The PDK used here is ASAP7 with modified .lib files: the timing, capacitance and power values were changed, while the .lef, .gds and wire RC files are unchanged. All results below are for the modified .lib, and differ from what the original PDK gives.

===== src/rtl/tb_video_pkg.sv =====
// Shared types and constants for the test-board video monitor.
package tb_video_pkg;

  typedef enum logic [1:0] {
    ST_HUNT    = 2'd0,
    ST_ACQUIRE = 2'd1,
    ST_LOCKED  = 2'd2
  } lock_state_t;

  localparam logic [15:0] CRC_POLY = 16'h1021;
  localparam logic [15:0] CRC_INIT = 16'hFFFF;

  localparam int DEF_LINE_CLKS = 1536;
  localparam int DEF_LINE_TOL  = 8;
  localparam int DEF_HSYNC_MAX = 256;
  localparam int DEF_VSYNC_MIN = 768;
  localparam int DEF_LINES     = 264;
  localparam int DEF_ACT_X0    = 28;
  localparam int DEF_ACT_W     = 320;
  localparam int DEF_ACT_Y0    = 16;
  localparam int DEF_ACT_H     = 224;

endpackage


===== src/rtl/crc16_ccitt_w21.sv =====
// CRC-16-CCITT next state for a 21-bit word, shifted in MSB first in one cycle.
module crc16_ccitt_w21
  import tb_video_pkg::*;
(
  input  logic [20:0] data,
  input  logic [15:0] crc_in,
  output logic [15:0] crc_out
);

  logic [15:0] acc;

  always_comb begin
    acc = crc_in;
    for (int i = 20; i >= 0; i--) begin
      if (acc[15] ^ data[i]) begin
        acc = {acc[14:0], 1'b0} ^ CRC_POLY;
      end else begin
        acc = {acc[14:0], 1'b0};
      end
    end
    crc_out = acc;
  end

endmodule


===== config.mk =====
export PLATFORM = asap7
export DESIGN_NAME = crc16_ccitt_w21
export DESIGN_NICKNAME = d
export VERILOG_FILES = /design/src/rtl/tb_video_pkg.sv /design/src/rtl/crc16_ccitt_w21.sv
export SDC_FILE = /design/constraint.sdc
export NUM_CORES = 1
export LEC_CHECK = 0
export BUFFER_PORTS_ARGS = -buffer_cell BUFx4_ASAP7_75t_R
export CAP_MARGIN = 10
export CORE_MARGIN = 0.5
export CORE_UTILIZATION = 50
export CORNER = TC
export DETAILED_ROUTE_END_ITERATION = 6
export PLACE_DENSITY_LB_ADDON = 0.15
export SETUP_SLACK_MARGIN = 50.0
export SLEW_MARGIN = 20
export SYNTH_ARGS = -nofsm -noshare
export SYNTH_HDL_FRONTEND = slang
export SYNTH_SLANG_ARGS = --single-unit
export TC_NLDM_LIB_FILES = /design/modified/asap7sc7p5t_AO_RVT_TT_nldm_211120.lib /design/modified/asap7sc7p5t_INVBUF_RVT_TT_nldm_220122.lib /design/modified/asap7sc7p5t_OA_RVT_TT_nldm_211120.lib /design/modified/asap7sc7p5t_SIMPLE_RVT_TT_nldm_211120.lib /design/modified/asap7sc7p5t_SEQ_RVT_TT_nldm_220123.lib

===== constraint.sdc =====
# times in ps, capacitances in fF
create_clock -name vclk -period 400
set_input_delay 20 -clock vclk [all_inputs]
set_output_delay 20 -clock vclk [all_outputs]
set_load 0.5 [all_outputs]

===== asap7_excerpts/config.mk =====
# Some lines of asap7/config.mk
# The design's config.mk overrides what is set with ?=.
export DONT_USE_CELLS          = *x1p*_ASAP7* *xp*_ASAP7*
export DONT_USE_CELLS          += SDF* ICG*
export IO_PLACER_H             ?= M4
export IO_PLACER_V             ?= M5
export MIN_ROUTING_LAYER       ?= M2
export MIN_CLK_ROUTING_LAYER   ?= M4
export MAX_ROUTING_LAYER       ?= M7

===== asap7_excerpts/tech.lef =====
# Some lines of asap7/lef/asap7_tech_1x_201209.lef
LAYER M1
  TYPE ROUTING ;
  DIRECTION VERTICAL ;
  PITCH 0.036 ;
  WIDTH 0.018 ;
END M1
LAYER M2
  TYPE ROUTING ;
  DIRECTION HORIZONTAL ;
  WIDTH 0.018 ;
  PITCH 0.045 0.036 ;
END M2
LAYER M3
  TYPE ROUTING ;
  DIRECTION VERTICAL ;
  PITCH 0.036 ;
  WIDTH 0.018 ;
END M3
LAYER M4
  TYPE ROUTING ;
  DIRECTION HORIZONTAL ;
  PITCH 0.048 ;
  WIDTH 0.024 ;
END M4
LAYER M5
  TYPE ROUTING ;
  DIRECTION VERTICAL ;
  PITCH 0.048 ;
  WIDTH 0.024 ;
END M5
LAYER M6
  TYPE ROUTING ;
  DIRECTION HORIZONTAL ;
  PITCH 0.064 ;
  WIDTH 0.032 ;
END M6
LAYER M7
  TYPE ROUTING ;
  DIRECTION VERTICAL ;
  PITCH 0.064 ;
  WIDTH 0.032 ;
  TYPE ROUTING ;
  DIRECTION VERTICAL ;
END M7
# Some lines of asap7/lef/asap7sc7p5t_28_R_1x_220121a.lef
SITE asap7sc7p5t
  CLASS CORE ;
  SIZE 0.054 BY 0.270 ;
END asap7sc7p5t

===== asap7_excerpts/setRC.tcl =====
# Some lines of asap7/setRC.tcl
# Resistance in kohm and capacitance in fF, per um of wire. Final timing uses extracted values instead.
set_layer_rc -layer M2 -resistance 4.62311E-02 -capacitance 1.84542E-01
set_layer_rc -layer M3 -resistance 3.63251E-02 -capacitance 1.53955E-01
set_layer_rc -layer M4 -resistance 2.03083E-02 -capacitance 1.89434E-01
set_layer_rc -layer M5 -resistance 1.93005E-02 -capacitance 1.71593E-01
set_layer_rc -layer M6 -resistance 1.18619E-02 -capacitance 1.76146E-01
set_layer_rc -layer M7 -resistance 1.25311E-02 -capacitance 1.47030E-01
set_wire_rc -signal -resistance 3.23151E-02 -capacitance 1.73323E-01
set_wire_rc -clock -resistance 5.13971E-02 -capacitance 1.44549E-01

===== asap7_excerpts/modified/cells.lib =====
/* modified .lib (not the original values) */
/* An excerpt, not the whole library; the values are the modified ones that the flow read. It holds,
   for a selection of cell families, the type with the most instances after synthesis of the first
   run. Some cells of the worst setup path after synthesis of the first run are included. Some of
   that path's arcs have their delay table, with only the index points near the path's slews and
   loads. Where several tables fit an arc's edges, the slowest sets its delay; tables that set no
   delay on this path are left out. Further tables are examples, with their first few index points
   only. Units and nominal conditions, the same in each file, are given once. Everything else is
   left out. */
/* /design/modified/asap7sc7p5t_INVBUF_RVT_TT_nldm_220122.lib (modified) */
library (asap7sc7p5t_INVBUF_RVT_TT_nldm_211120) {
  delay_model : table_lookup;
  capacitive_load_unit (1,ff);
  leakage_power_unit : "1pW";
  time_unit : "1ps";
  voltage_unit : "1V";
  nom_voltage : 0.7;
  lu_table_template (delay_template_7x7_x1) {
    variable_1 : input_net_transition;
    variable_2 : total_output_net_capacitance;
  }
  power_lut_template (power_template_7x7_x1) {
    variable_1 : input_transition_time;
    variable_2 : total_output_net_capacitance;
  }
  cell (INVx1_ASAP7_75t_R) {
    area : 0.04374;
    leakage_power () {
      value : 95.1554;
    }
    pin (Y) {
      direction : output;
      function : "!A";
      max_capacitance : 46.08;
      timing () {
        related_pin : "A";
        timing_sense : negative_unate;
        timing_type : combinational;
        cell_rise (delay_template_7x7_x1) {
          index_1 ("5, 10, 20");
          index_2 ("0.72, 1.44");
          values ( \
            "4.3515, 6.19999", \
            "5.4806, 7.31802", \
            "7.30372, 9.61922" \
          );
        }
      }
      internal_power () {
        related_pin : "A";
        rise_power (power_template_7x7_x1) {
          index_1 ("5, 10");
          index_2 ("0.72, 1.44, 2.88");
          values ( \
            "0.091182, 0.0935678, 0.0951795", \
            "0.0871777, 0.0894285, 0.0901177" \
          );
        }
      }
    }
    pin (A) {
      direction : input;
      capacitance : 0.836903;
    }
  }
}
/* /design/modified/asap7sc7p5t_SIMPLE_RVT_TT_nldm_211120.lib (modified) */
library (asap7sc7p5t_SIMPLE_RVT_TT_nldm_211120) {
  lu_table_template (delay_template_7x7_x1) {
    variable_1 : input_net_transition;
    variable_2 : total_output_net_capacitance;
  }
  power_lut_template (power_template_7x7_x1) {
    variable_1 : input_transition_time;
    variable_2 : total_output_net_capacitance;
  }
  cell (XNOR2x1_ASAP7_75t_R) {
    area : 0.17496;
    pin (Y) {
      direction : output;
      function : "(A * B) + (!A * !B)";
      max_capacitance : 46.08;
      timing () {
        related_pin : "A";
        timing_sense : positive_unate;
        timing_type : combinational;
        when : "B";
        cell_rise (delay_template_7x7_x1) {
          index_1 ("10, 20");
          index_2 ("0.72, 1.44, 2.88, 5.76, 11.52");
          values ( \
            "13.9263, 15.3231, 17.7082, 21.9811, 29.8791", \
            "16.0312, 17.4211, 19.834, 24.0506, 31.9672" \
          );
        }
        cell_fall (delay_template_7x7_x1) {
          index_1 ("10, 20");
          index_2 ("2.88, 5.76");
          values ( \
            "17.5631, 23.0889", \
            "19.8234, 25.3713" \
          );
        }
      }
    }
    pin (A) {
      direction : input;
      capacitance : 1.86906;
    }
    pin (B) {
      direction : input;
      capacitance : 1.86511;
    }
  }
  cell (XNOR2x2_ASAP7_75t_R) {
    area : 0.16038;
    leakage_power () {
      value : 347.709;
    }
    pin (Y) {
      direction : output;
      function : "(A * B) + (!A * !B)";
      max_capacitance : 92.16;
      timing () {
        related_pin : "A";
        timing_sense : negative_unate;
        timing_type : combinational;
        when : "!B";
        cell_fall (delay_template_7x7_x1) {
          index_1 ("20, 40, 80");
          index_2 ("2.88, 5.76");
          values ( \
            "28.6653, 32.6963", \
            "31.8381, 35.8743", \
            "36.2658, 40.2922" \
          );
        }
      }
      internal_power () {
        related_pin : "B";
        when : "!A";
        rise_power (power_template_7x7_x1) {
          index_1 ("5, 10, 20");
          index_2 ("1.44, 2.88");
          values ( \
            "0.274227, 0.278616", \
            "0.27201, 0.276217", \
            "0.268745, 0.272952" \
          );
        }
      }
    }
    pin (A) {
      direction : input;
      capacitance : 1.19637;
    }
    pin (B) {
      direction : input;
      capacitance : 1.15663;
    }
  }
  cell (XOR2x2_ASAP7_75t_R) {
    area : 0.16038;
    pin (Y) {
      direction : output;
      function : "(A * !B) + (!A * B)";
      max_capacitance : 92.16;
      timing () {
        related_pin : "A";
        timing_sense : negative_unate;
        timing_type : combinational;
        when : "B";
        cell_rise (delay_template_7x7_x1) {
          index_1 ("10, 20, 40, 80");
          index_2 ("2.88, 5.76, 11.52");
          values ( \
            "25.57, 30.0047, 38.0854", \
            "27.7565, 32.1835, 40.2882", \
            "31.3054, 35.7357, 43.8257", \
            "36.3792, 40.8015, 48.882" \
          );
        }
      }
      timing () {
        related_pin : "B";
        timing_sense : negative_unate;
        timing_type : combinational;
        when : "A";
        cell_rise (delay_template_7x7_x1) {
          index_1 ("5, 10");
          index_2 ("2.88, 5.76");
          values ( \
            "24.7009, 29.1312", \
            "25.8845, 30.2977" \
          );
        }
      }
    }
    pin (A) {
      direction : input;
      capacitance : 1.13263;
    }
    pin (B) {
      direction : input;
      capacitance : 1.1956;
    }
  }
}

The following results are with the modified .lib, not the original.
# Use of the excerpt's cells after synthesis of the first run
# cell count total_area_um2
set synth_cells_by_type {}
lappend synth_cells_by_type {XNOR2x2 26 4.170}
lappend synth_cells_by_type {XNOR2x1 19 3.324}
lappend synth_cells_by_type {XOR2x2 17 2.726}
lappend synth_cells_by_type {INVx1 1 0.044}
lappend synth_cells_by_type {{types not in the excerpt (1)} 2 0.350}
lappend synth_cells_by_type {total 65 10.614}

# Slew, load and delay along the worst setup path after synthesis of the first run
# No wires, ideal clock.
dict set report synth_launch {
  path_kind {input port to output port}
  port_arrival_ps 20.0
}
# cell arc edge_in_out input_transition_ps fanout load_fF arc_delay_ps
set synth_path_arcs {}
lappend synth_path_arcs {XOR2x2 {B to Y} {fall to rise} 0.0 3 4.21 25.6}
lappend synth_path_arcs {XNOR2x1 {A to Y} {rise to rise} 16.6 3 3.57 20.1}
lappend synth_path_arcs {XNOR2x2 {A to Y} {rise to fall} 26.0 3 4.25 31.5}
lappend synth_path_arcs {XNOR2x1 {A to Y} {fall to fall} 14.5 3 4.03 20.8}
lappend synth_path_arcs {XOR2x2 {A to Y} {fall to rise} 21.2 3 4.52 30.5}
lappend synth_path_arcs {XNOR2x1 {A to Y} {rise to rise} 17.5 1 0.50 15.1}
dict set report synth_path_end {
  arrival_time_ps 163.6
  required_time_ps 380.0
  setup_slack_ps 216.4
}

The following results are with the modified .lib, not the original.
==> results.sh, run 1 <==
export IMPL_yosysUniqueCellTypes=5
export IMPL_clock_power_share_pct=0
export IMPL_gr_total_overflow=0
export IMPL_dp_hpwl_um=198
export IMPL_max_cap_violations=0
export IMPL_synthTopCellsByCount="26 x XNOR2x2, 19 x XNOR2x1, 17 x XOR2x2"
export IMPL_fill_cells=100
export IMPL_die_h_um=5.61
export IMPL_nets=157
export IMPL_tightest_slew_ps=33.8
export IMPL_grt_pass1_wl_um=320
export IMPL_drt_iter0_drc=1
export IMPL_seqPwrFrac_pct=0
export IMPL_finalHoldViolCount=0
export IMPL_place_area_um2=17.0
export IMPL_critical_path_class="input port to output port"
export IMPL_drive_gt1_share_pct=81.4
export IMPL_startpoint_type="input port"
export IMPL_combPwrFrac_pct=100.0
export IMPL_syn_area_um2=10.6
export IMPL_end_kind="output port"
export IMPL_ant_nets=0
export IMPL_viasPerCell=4.59
export IMPL_rsz0062_at_grt="no"
export IMPL_post_cts_setup_buffers=0
export IMPL_cp_arrival_ps=202
export IMPL_ios=53
export IMPL_power_leakage_nw=24.4
export IMPL_stdcell_area_um2=17.0
export IMPL_required_ps=380
export IMPL_slew_headroom_pct=89.4
export IMPL_p_int_uw=112
export IMPL_ir_worst_vdd_mv=4.82
export IMPL_die_w_um=5.61
export IMPL_num_rows=16
export IMPL_tns_ps=0
export IMPL_drc=0
export IMPL_diodes=0
export IMPL_hp_start="data[4]"
export IMPL_setup_viol_count_final=0
export IMPL_grt_max_degree=4
export IMPL_synth_area_leaders="XNOR2x2 39%, XNOR2x1 31%, XOR2x2 26%"
export IMPL_dp_cells=150
export IMPL_outcome="completed"
export IMPL_crit_start="data[17]"
export IMPL_synthCells=65
export IMPL_p_sw_share_pct=47.3
export IMPL_port_buffers=53
export IMPL_wl_m4_um=16
export IMPL_place_congestion=0.500
export IMPL_synth_area_leader_cell="XNOR2x2"
export IMPL_routedLengthm2_um=50
export IMPL_seq_cell_count=0
export IMPL_syn_num_nets=102
export IMPL_cts_resized_gates=0
export IMPL_drt_wirelength_per_cell_um=1.28
export IMPL_vias=688
export IMPL_ff_latch_area_um2=0
export IMPL_min_to="crc_out[12]"
export IMPL_avgSynthCellArea_um2=0.163
export IMPL_synth_seq_area_share_pct=0
export IMPL_final_max_slew_viol_count=0
export IMPL_finalCritPeriodShare_pct=55.6
export IMPL_maxUsedRoutingLayer="M5"
export IMPL_period_needed_ps=222
export IMPL_power_density_mw_per_mm2=12500
export IMPL_n_clock_buffer=0
export IMPL_fmax_ghz=4.49
export IMPL_multi_input_area_um2=10.6
export IMPL_cp_max_fo=3
export IMPL_dr_pass1_iters=3
export IMPL_hold_path_class="input port to output port"
export IMPL_yosysMostFrequentCell="XNOR2x2"
export IMPL_die_area_um2=31.4
export IMPL_synth_top_area_share_pct=39.3
export IMPL_grt_usage_pct=8.49
export IMPL_ys_warn_count=1
export IMPL_p_switching_uw=100
export IMPL_start_util_pct=54.2
export IMPL_ctsHoldBuffers=0
export IMPL_area_delta_synth_final_pct=59.8
export IMPL_route_m3_wl_um=106
export IMPL_wl_um=192
export IMPL_grt_pass1_vias=818
export IMPL_hold_depth=5
export IMPL_core_um2=19.6
export IMPL_final_cells=150
## kinds of logic after synthesis
family,synth area share (%)
buffers and inverters,0.412
xor gates and xnor gates,99.6
## power groups by stage
stage / clock network, mW / registers (mW) / logic, mW
final: 0 / 0 / 0.212
after global routing: 0 / 0 / 0.223
after CTS: 0 / 0 / 0.215
after detailed placement: 0 / 0 / 0.215
after global placement: 0 / 0 / 0.210
after floorplan: 0 / 0 / 0.122
## placed cells by master, fill, tap and decap left out
cell type,n
INVx1,1
XNOR2x2,26
BUFx4,53
XOR2x1,2
XNOR2x1,19
XOR2x2,17
## worst max-delay path by stage
stage                              to  slack (ps)  depth (start not counted)
final                     crc_out[13]         178                          8
after global routing      crc_out[13]         174                          8
after CTS                 crc_out[13]         178                          8
after detailed placement  crc_out[13]         178                          8
after global placement    crc_out[13]         180                          8
after floorplan           crc_out[13]         216                          6
## layout make-up
cell class,count,area share [%]
Inverter,1,0.258
Multi-Input combinational cell,64,62.3
Tap cell,32,5.50
Timing Repair Buffer,53,31.9
## critical path: stages
cell and delay (ps):
BUFx4 16, XOR2x2 27, XNOR2x1 21, XNOR2x2 32
XNOR2x1 21, XOR2x2 31, XNOR2x1 16, BUFx4 16
## per-layer routing
| metal | vias up | track usage [%] |
|---|---|---|
| M1 | 271 | - |
| M2 | 336 | 14.4 |
| M3 | 57 | 21.9 |
| M4 | 24 | 1.16 |
| M5 | 0 | 3.01 |
| M6 | 0 | 0 |
| M7 | - | 0 |
## metrics by stage
| stage | hold WS [ps] | setup WS (ps) | total power, mW | utilization, % |
|---|---|---|---|---|
| floorplan | 81.8 | 216 | 0.122 | - |
| global placement | 115 | 180 | 0.210 | 86.5 |
| detailed placement | 116 | 178 | 0.215 | 86.5 |
| CTS | 116 | 178 | 0.215 | 86.5 |
| global route | 117 | 174 | 0.223 | 86.5 |
| finish | 116 | 178 | 0.212 | 86.5 |
Power figures use the tool's default switching activity.
==> inputs of run 2 (changes only) <==
Settings changed: CORE_UTILIZATION 50 to 42.
Clock period 400 ps to 180 ps, I/O delays scaled along.
The following results are with the modified .lib, not the original.
==> run 2 against run 1 <==
Net effect: design area is 22% higher; sequential share of layout area stayed put; final cell count is 15% higher; critical path depth stayed put; flip-flop and latch count stayed put; highest routed layer unchanged.
==> results.sh, run 2 (synthesis results as in run 1) <==
export IMPL_outcome="completed"
export IMPL_grt_pass1_vias=828
export IMPL_vias=805
export IMPL_dp_hpwl_um=171
export IMPL_required_ps=171
export IMPL_area_delta_synth_final_pct=94.6
export IMPL_period_needed_ps=180
export IMPL_dp_cells=167
export IMPL_hold_depth=5
export IMPL_n_clock_buffer=0
export IMPL_num_rows=18
export IMPL_slew_headroom_pct=89.7
export IMPL_most_common_layout_cells="26 x XNOR2x2, 21 x BUFx4, 19 x XNOR2x1, 19 x BUFx3, 17 x XOR2x2"
export IMPL_seq_cell_count=0
export IMPL_p_int_uw=314
export IMPL_fmax_ghz=5.56
export IMPL_drt_iter0_drc=0
export IMPL_start_util_pct=44.0
export IMPL_grt_pass1_wl_um=295
export IMPL_grt_usage_pct=6.25
export IMPL_clock_power_share_pct=0
export IMPL_seqPwrFrac_pct=0
export IMPL_power_leakage_nw=35.7
export IMPL_final_common_cell="XNOR2x2"
export IMPL_final_max_slew_viol_count=0
export IMPL_post_route_util_pct=85.6
export IMPL_total_power_uw=590
export IMPL_ios=53
export IMPL_startpoint_type="input port"
export IMPL_port_buffers=53
export IMPL_grt_max_degree=4
export IMPL_die_h_um=6.03
export IMPL_place_congestion=0.492
export IMPL_setup_viol_count_final=0
export IMPL_tightest_slew_ps=33.1
export IMPL_whs_ps=90.7
export IMPL_cp_arrival_ps=171
export IMPL_combPwrFrac_pct=100.0
export IMPL_finalCritPeriodShare_pct=99.9
export IMPL_diodes=0
export IMPL_ff_latch_area_um2=0
export IMPL_nets=176
export IMPL_wl_um=189
export IMPL_dp_slack_ps=-8.52
export IMPL_die_w_um=6.03
export IMPL_core_um2=24.1
export IMPL_hold_path_class="input port to output port"
export IMPL_gr_total_overflow=0
export IMPL_drc=0
export IMPL_viasPerCell=4.65
export IMPL_final_cells=173
export IMPL_max_cap_violations=0
export IMPL_p_switching_uw=276
export IMPL_end_kind="output port"
export IMPL_hp_start="data[0]"
export IMPL_rsz0062_at_grt="yes"
export IMPL_drive_gt1_share_pct=83.9
export IMPL_fin_ws_ps=0.175
export IMPL_critical_path_class="input port to output port"
export IMPL_die_area_um2=36.3
export IMPL_finalHoldViolCount=0
export IMPL_drt_wirelength_per_cell_um=1.09
export IMPL_ant_nets=0
export IMPL_ir_worst_vdd_mv=18.1
export IMPL_cp_max_fo=3
export IMPL_power_density_mw_per_mm2=28500
export IMPL_p_sw_share_pct=46.7
export IMPL_dr_pass1_iters=1
export IMPL_min_to="crc_out[12]"
-- run 2: power by group through the flow --
stage	logic (mW)	clock network [mW]	registers [mW]
2_1_floorplan	0.272	0	0
3_3_place_gp	0.497	0	0
3_5_place_dp	0.502	0	0
4_1_cts	0.571	0	0
5_1_grt	0.616	0	0
6_report	0.590	0	0
-- run 2: cell type report --
class | count | area, um2
fill | 104 | 3.48
multi-input combinational | 64 | 10.6
inverter | 1 | 0.0437
timing repair buffer | 72 | 9.00
tap | 36 | 1.05
-- run 2: timing repair --
action	CTS	global route
pin swaps	33	19
gates resized for setup	55	3
setup endpoints to repair	16	16
setup buffers	2	4
hold buffers	0	0
-- run 2: how the worst max path moves through the flow --
stage	start	endpoint	slack, ps
finish	data[20]	crc_out[13]	0.2
floorplan	crc_in[12]	crc_out[13]	19
CTS	data[20]	crc_out[13]	-0.8
detailed placement	data[20]	crc_out[13]	-9
global placement	data[20]	crc_out[13]	-6
global route	data[20]	crc_out[6]	-5
-- run 2: metrics by stage --
step | instance area [um2] | setup TNS (ps)
2_1_floorplan | 10.6 | 0
3_3_place_gp | 18.2 | -16.8
3_5_place_dp | 18.2 | -26.1
4_1_cts | 20.0 | -1.30
5_1_grt | 20.7 | -10.9
6_report | 20.7 | 0
-- run 2: critical path, stage by stage --
cell and delay [ps]:
BUFx12f 8, XOR2x1 22, XNOR2x1 23, XNOR2x1 22, XNOR2x2 27, XOR2x2 28, XNOR2x1 17, BUFx4f 12
-- run 2: per-layer routing --
metal	part of all wire, %	routed length, um	track usage (%)	vias up
M3	56	105	14.9	57
M6	0	0	0	0
M7	0	0	0	-
M4	6.9	13	1.44	33
M5	9.0	17	2.10	0
M1	-	-	-	305
M2	28	53	11.6	410
==> inputs of run 3 (changes only) <==
Settings changed: CAP_MARGIN 10 to default, CORE_MARGIN 0.5 to 1.
The following results are with the modified .lib, not the original.
==> run 3 against run 2 <==
Net effect: core utilization increased by 0.48 points; largest cell class unchanged; maximum frequency up 0.18%; die area increased by 36%; non-clock buffer count up 2; final cell count increased by 1.2%; worst hold slack worse by 0.26 ps; highest routed layer unchanged; sequential share of layout area unchanged; combinational power grew 2%; flip-flop and latch count did not move; worst setup slack improved by 0.32 ps; power increased by 1.9%.
==> results.sh, run 3 (synthesis results as in run 1) <==
export IMPL_setup_viol_count_final=0
export IMPL_power_density_mw_per_mm2=28900
export IMPL_die_h_um=7.03
export IMPL_hold_path_class="input port to output port"
export IMPL_crit_family="XOR/XNOR gates"
export IMPL_gr_total_overflow=0
export IMPL_required_ps=171
export IMPL_max_stage_delay_ps=28
export IMPL_outcome="completed"
export IMPL_slew_headroom_pct=89.9
export IMPL_ff_latch_area_um2=0
export IMPL_die_area_um2=49.4
export IMPL_drc=0
export IMPL_route_m3_wl_um=125
export IMPL_ir_worst_vdd_mv=18.0
export IMPL_die_w_um=7.03
export IMPL_wl_um=226
export IMPL_cp_max_fo=3
export IMPL_max_cap_violations=0
export IMPL_n_clock_buffer=0
export IMPL_wl_m4_um=18
export IMPL_viasPerCell=4.67
export IMPL_seq_cell_count=0
export IMPL_power_leakage_nw=35.9
export IMPL_ant_nets=0
export IMPL_maxUsedRoutingLayer="M5"
export IMPL_crit_top_cell="XNOR2x1"
export IMPL_most_common_layout_cells="26 x XNOR2x2, 21 x BUFx4, 20 x BUFx3"
export IMPL_start_util_pct=44.0
export IMPL_grt_pass1_wl_um=386
export IMPL_grt_max_degree=4
export IMPL_cp_slowest_cell="XOR2x2"
export IMPL_fill_cells=100
export IMPL_cp_arrival_ps=171
export IMPL_dp_hpwl_um=202
export IMPL_core_um2=24.1
export IMPL_area_delta_synth_final_pct=95.7
export IMPL_ctsHoldBuffers=0
export IMPL_end_kind="output port"
export IMPL_fmax_ghz=5.57
export IMPL_post_route_util_pct=86.1
export IMPL_routedLengthm2_um=59
export IMPL_startpoint_type="input port"
export IMPL_period_needed_ps=180
export IMPL_vias=818
export IMPL_drive_gt1_share_pct=84.2
export IMPL_critical_path_class="input port to output port"
export IMPL_finalCritPeriodShare_pct=99.7
export IMPL_port_buffers=53
export IMPL_final_max_slew_viol_count=0
export IMPL_ios=53
export IMPL_rsz0062_at_grt="yes"
export IMPL_tightest_slew_ps=32.4
export IMPL_path_cells="BUFx12f, XOR2x1, XNOR2x1, XNOR2x1, XNOR2x2, XOR2x2, XNOR2x1, BUFx4f"
export IMPL_grt_pass1_vias=932
export IMPL_nets=178
export IMPL_finalHoldViolCount=0
export IMPL_diodes=0
export IMPL_final_common_cell="XNOR2x2"
export IMPL_dp_cells=167
export IMPL_num_rows=18
export IMPL_cp_num_buf_inv=2
export IMPL_drt_wirelength_per_cell_um=1.29
export IMPL_drt_iter0_drc=0
export IMPL_grt_usage_pct=5.83
export IMPL_dr_pass1_iters=1
export IMPL_final_cells=175
export IMPL_place_congestion=0.465
==> run 3: changes by cell type in the layout (fill, tap and decap cells not counted) <==
cell     change
BUFx6f       +2
BUFx3        +1
BUFx12f      -1
==> run 3: worst min-delay path, cell delays in order <==
cell and delay (ps):
BUFx4 14, XNOR2x2 17, XOR2x2 17, XNOR2x1 11, BUFx4f 13
==> run 3: timing repair <==
| item | 4_1_cts | 5_1_grt |
|---|---|---|
| pin swaps | 34 | 20 |
| setup buffers | 5 | 3 |
| resized for setup | 55 | 2 |
| gates cloned | 0 | 0 |
| endpoints found under the setup margin | 16 | 16 |
==> run 3: layer usage <==
metal  global-route usage, %  vias to the layer above
M1                         -                      310
M3                      14.1                       63
M5                      2.58                        0
M2                      9.34                      411
M6                         0                        0
M4                      2.11                       34
M7                         0                        -
==> run 3: layout make-up <==
class	count	area, um2	area share (%)
Tap cell	36	1.05	5.05
Inverter	1	0.0437	0.211
Timing Repair Buffer	74	9.11	43.9
Multi-Input combinational cell	64	10.6	50.9
==> run 3: metrics by stage <==
stage | TNS (ps) | setup WS [ps] | instance area, um2 | total power, mW | hold WS, ps
after global placement | -17.2 | -6.43 | 18.2 | 0.503 | 94.1
final | 0 | 0.499 | 20.8 | 0.601 | 90.5
after CTS | -1.60 | -0.859 | 20.3 | 0.590 | 90.6
after floorplan | 0 | 18.8 | 10.6 | 0.272 | 59.3
after detailed placement | -25.7 | -8.84 | 18.2 | 0.510 | 93.7
after global routing | -5.85 | -3.05 | 20.8 | 0.629 | 92.1
==> run 3: final timing paths <==
| path | from | end | slack (ps) | depth (start not counted) |
|---|---|---|---|---|
| worst max-delay path | crc_in[15] | crc_out[6] | 0.5 | 8 |
| worst min-delay path | data[0] | crc_out[0] | 90 | 5 |
==> run 3: where the power goes <==
part	switching [mW]	internal, mW
clock	0	0
sequential	0	0
combinational	0.282	0.319
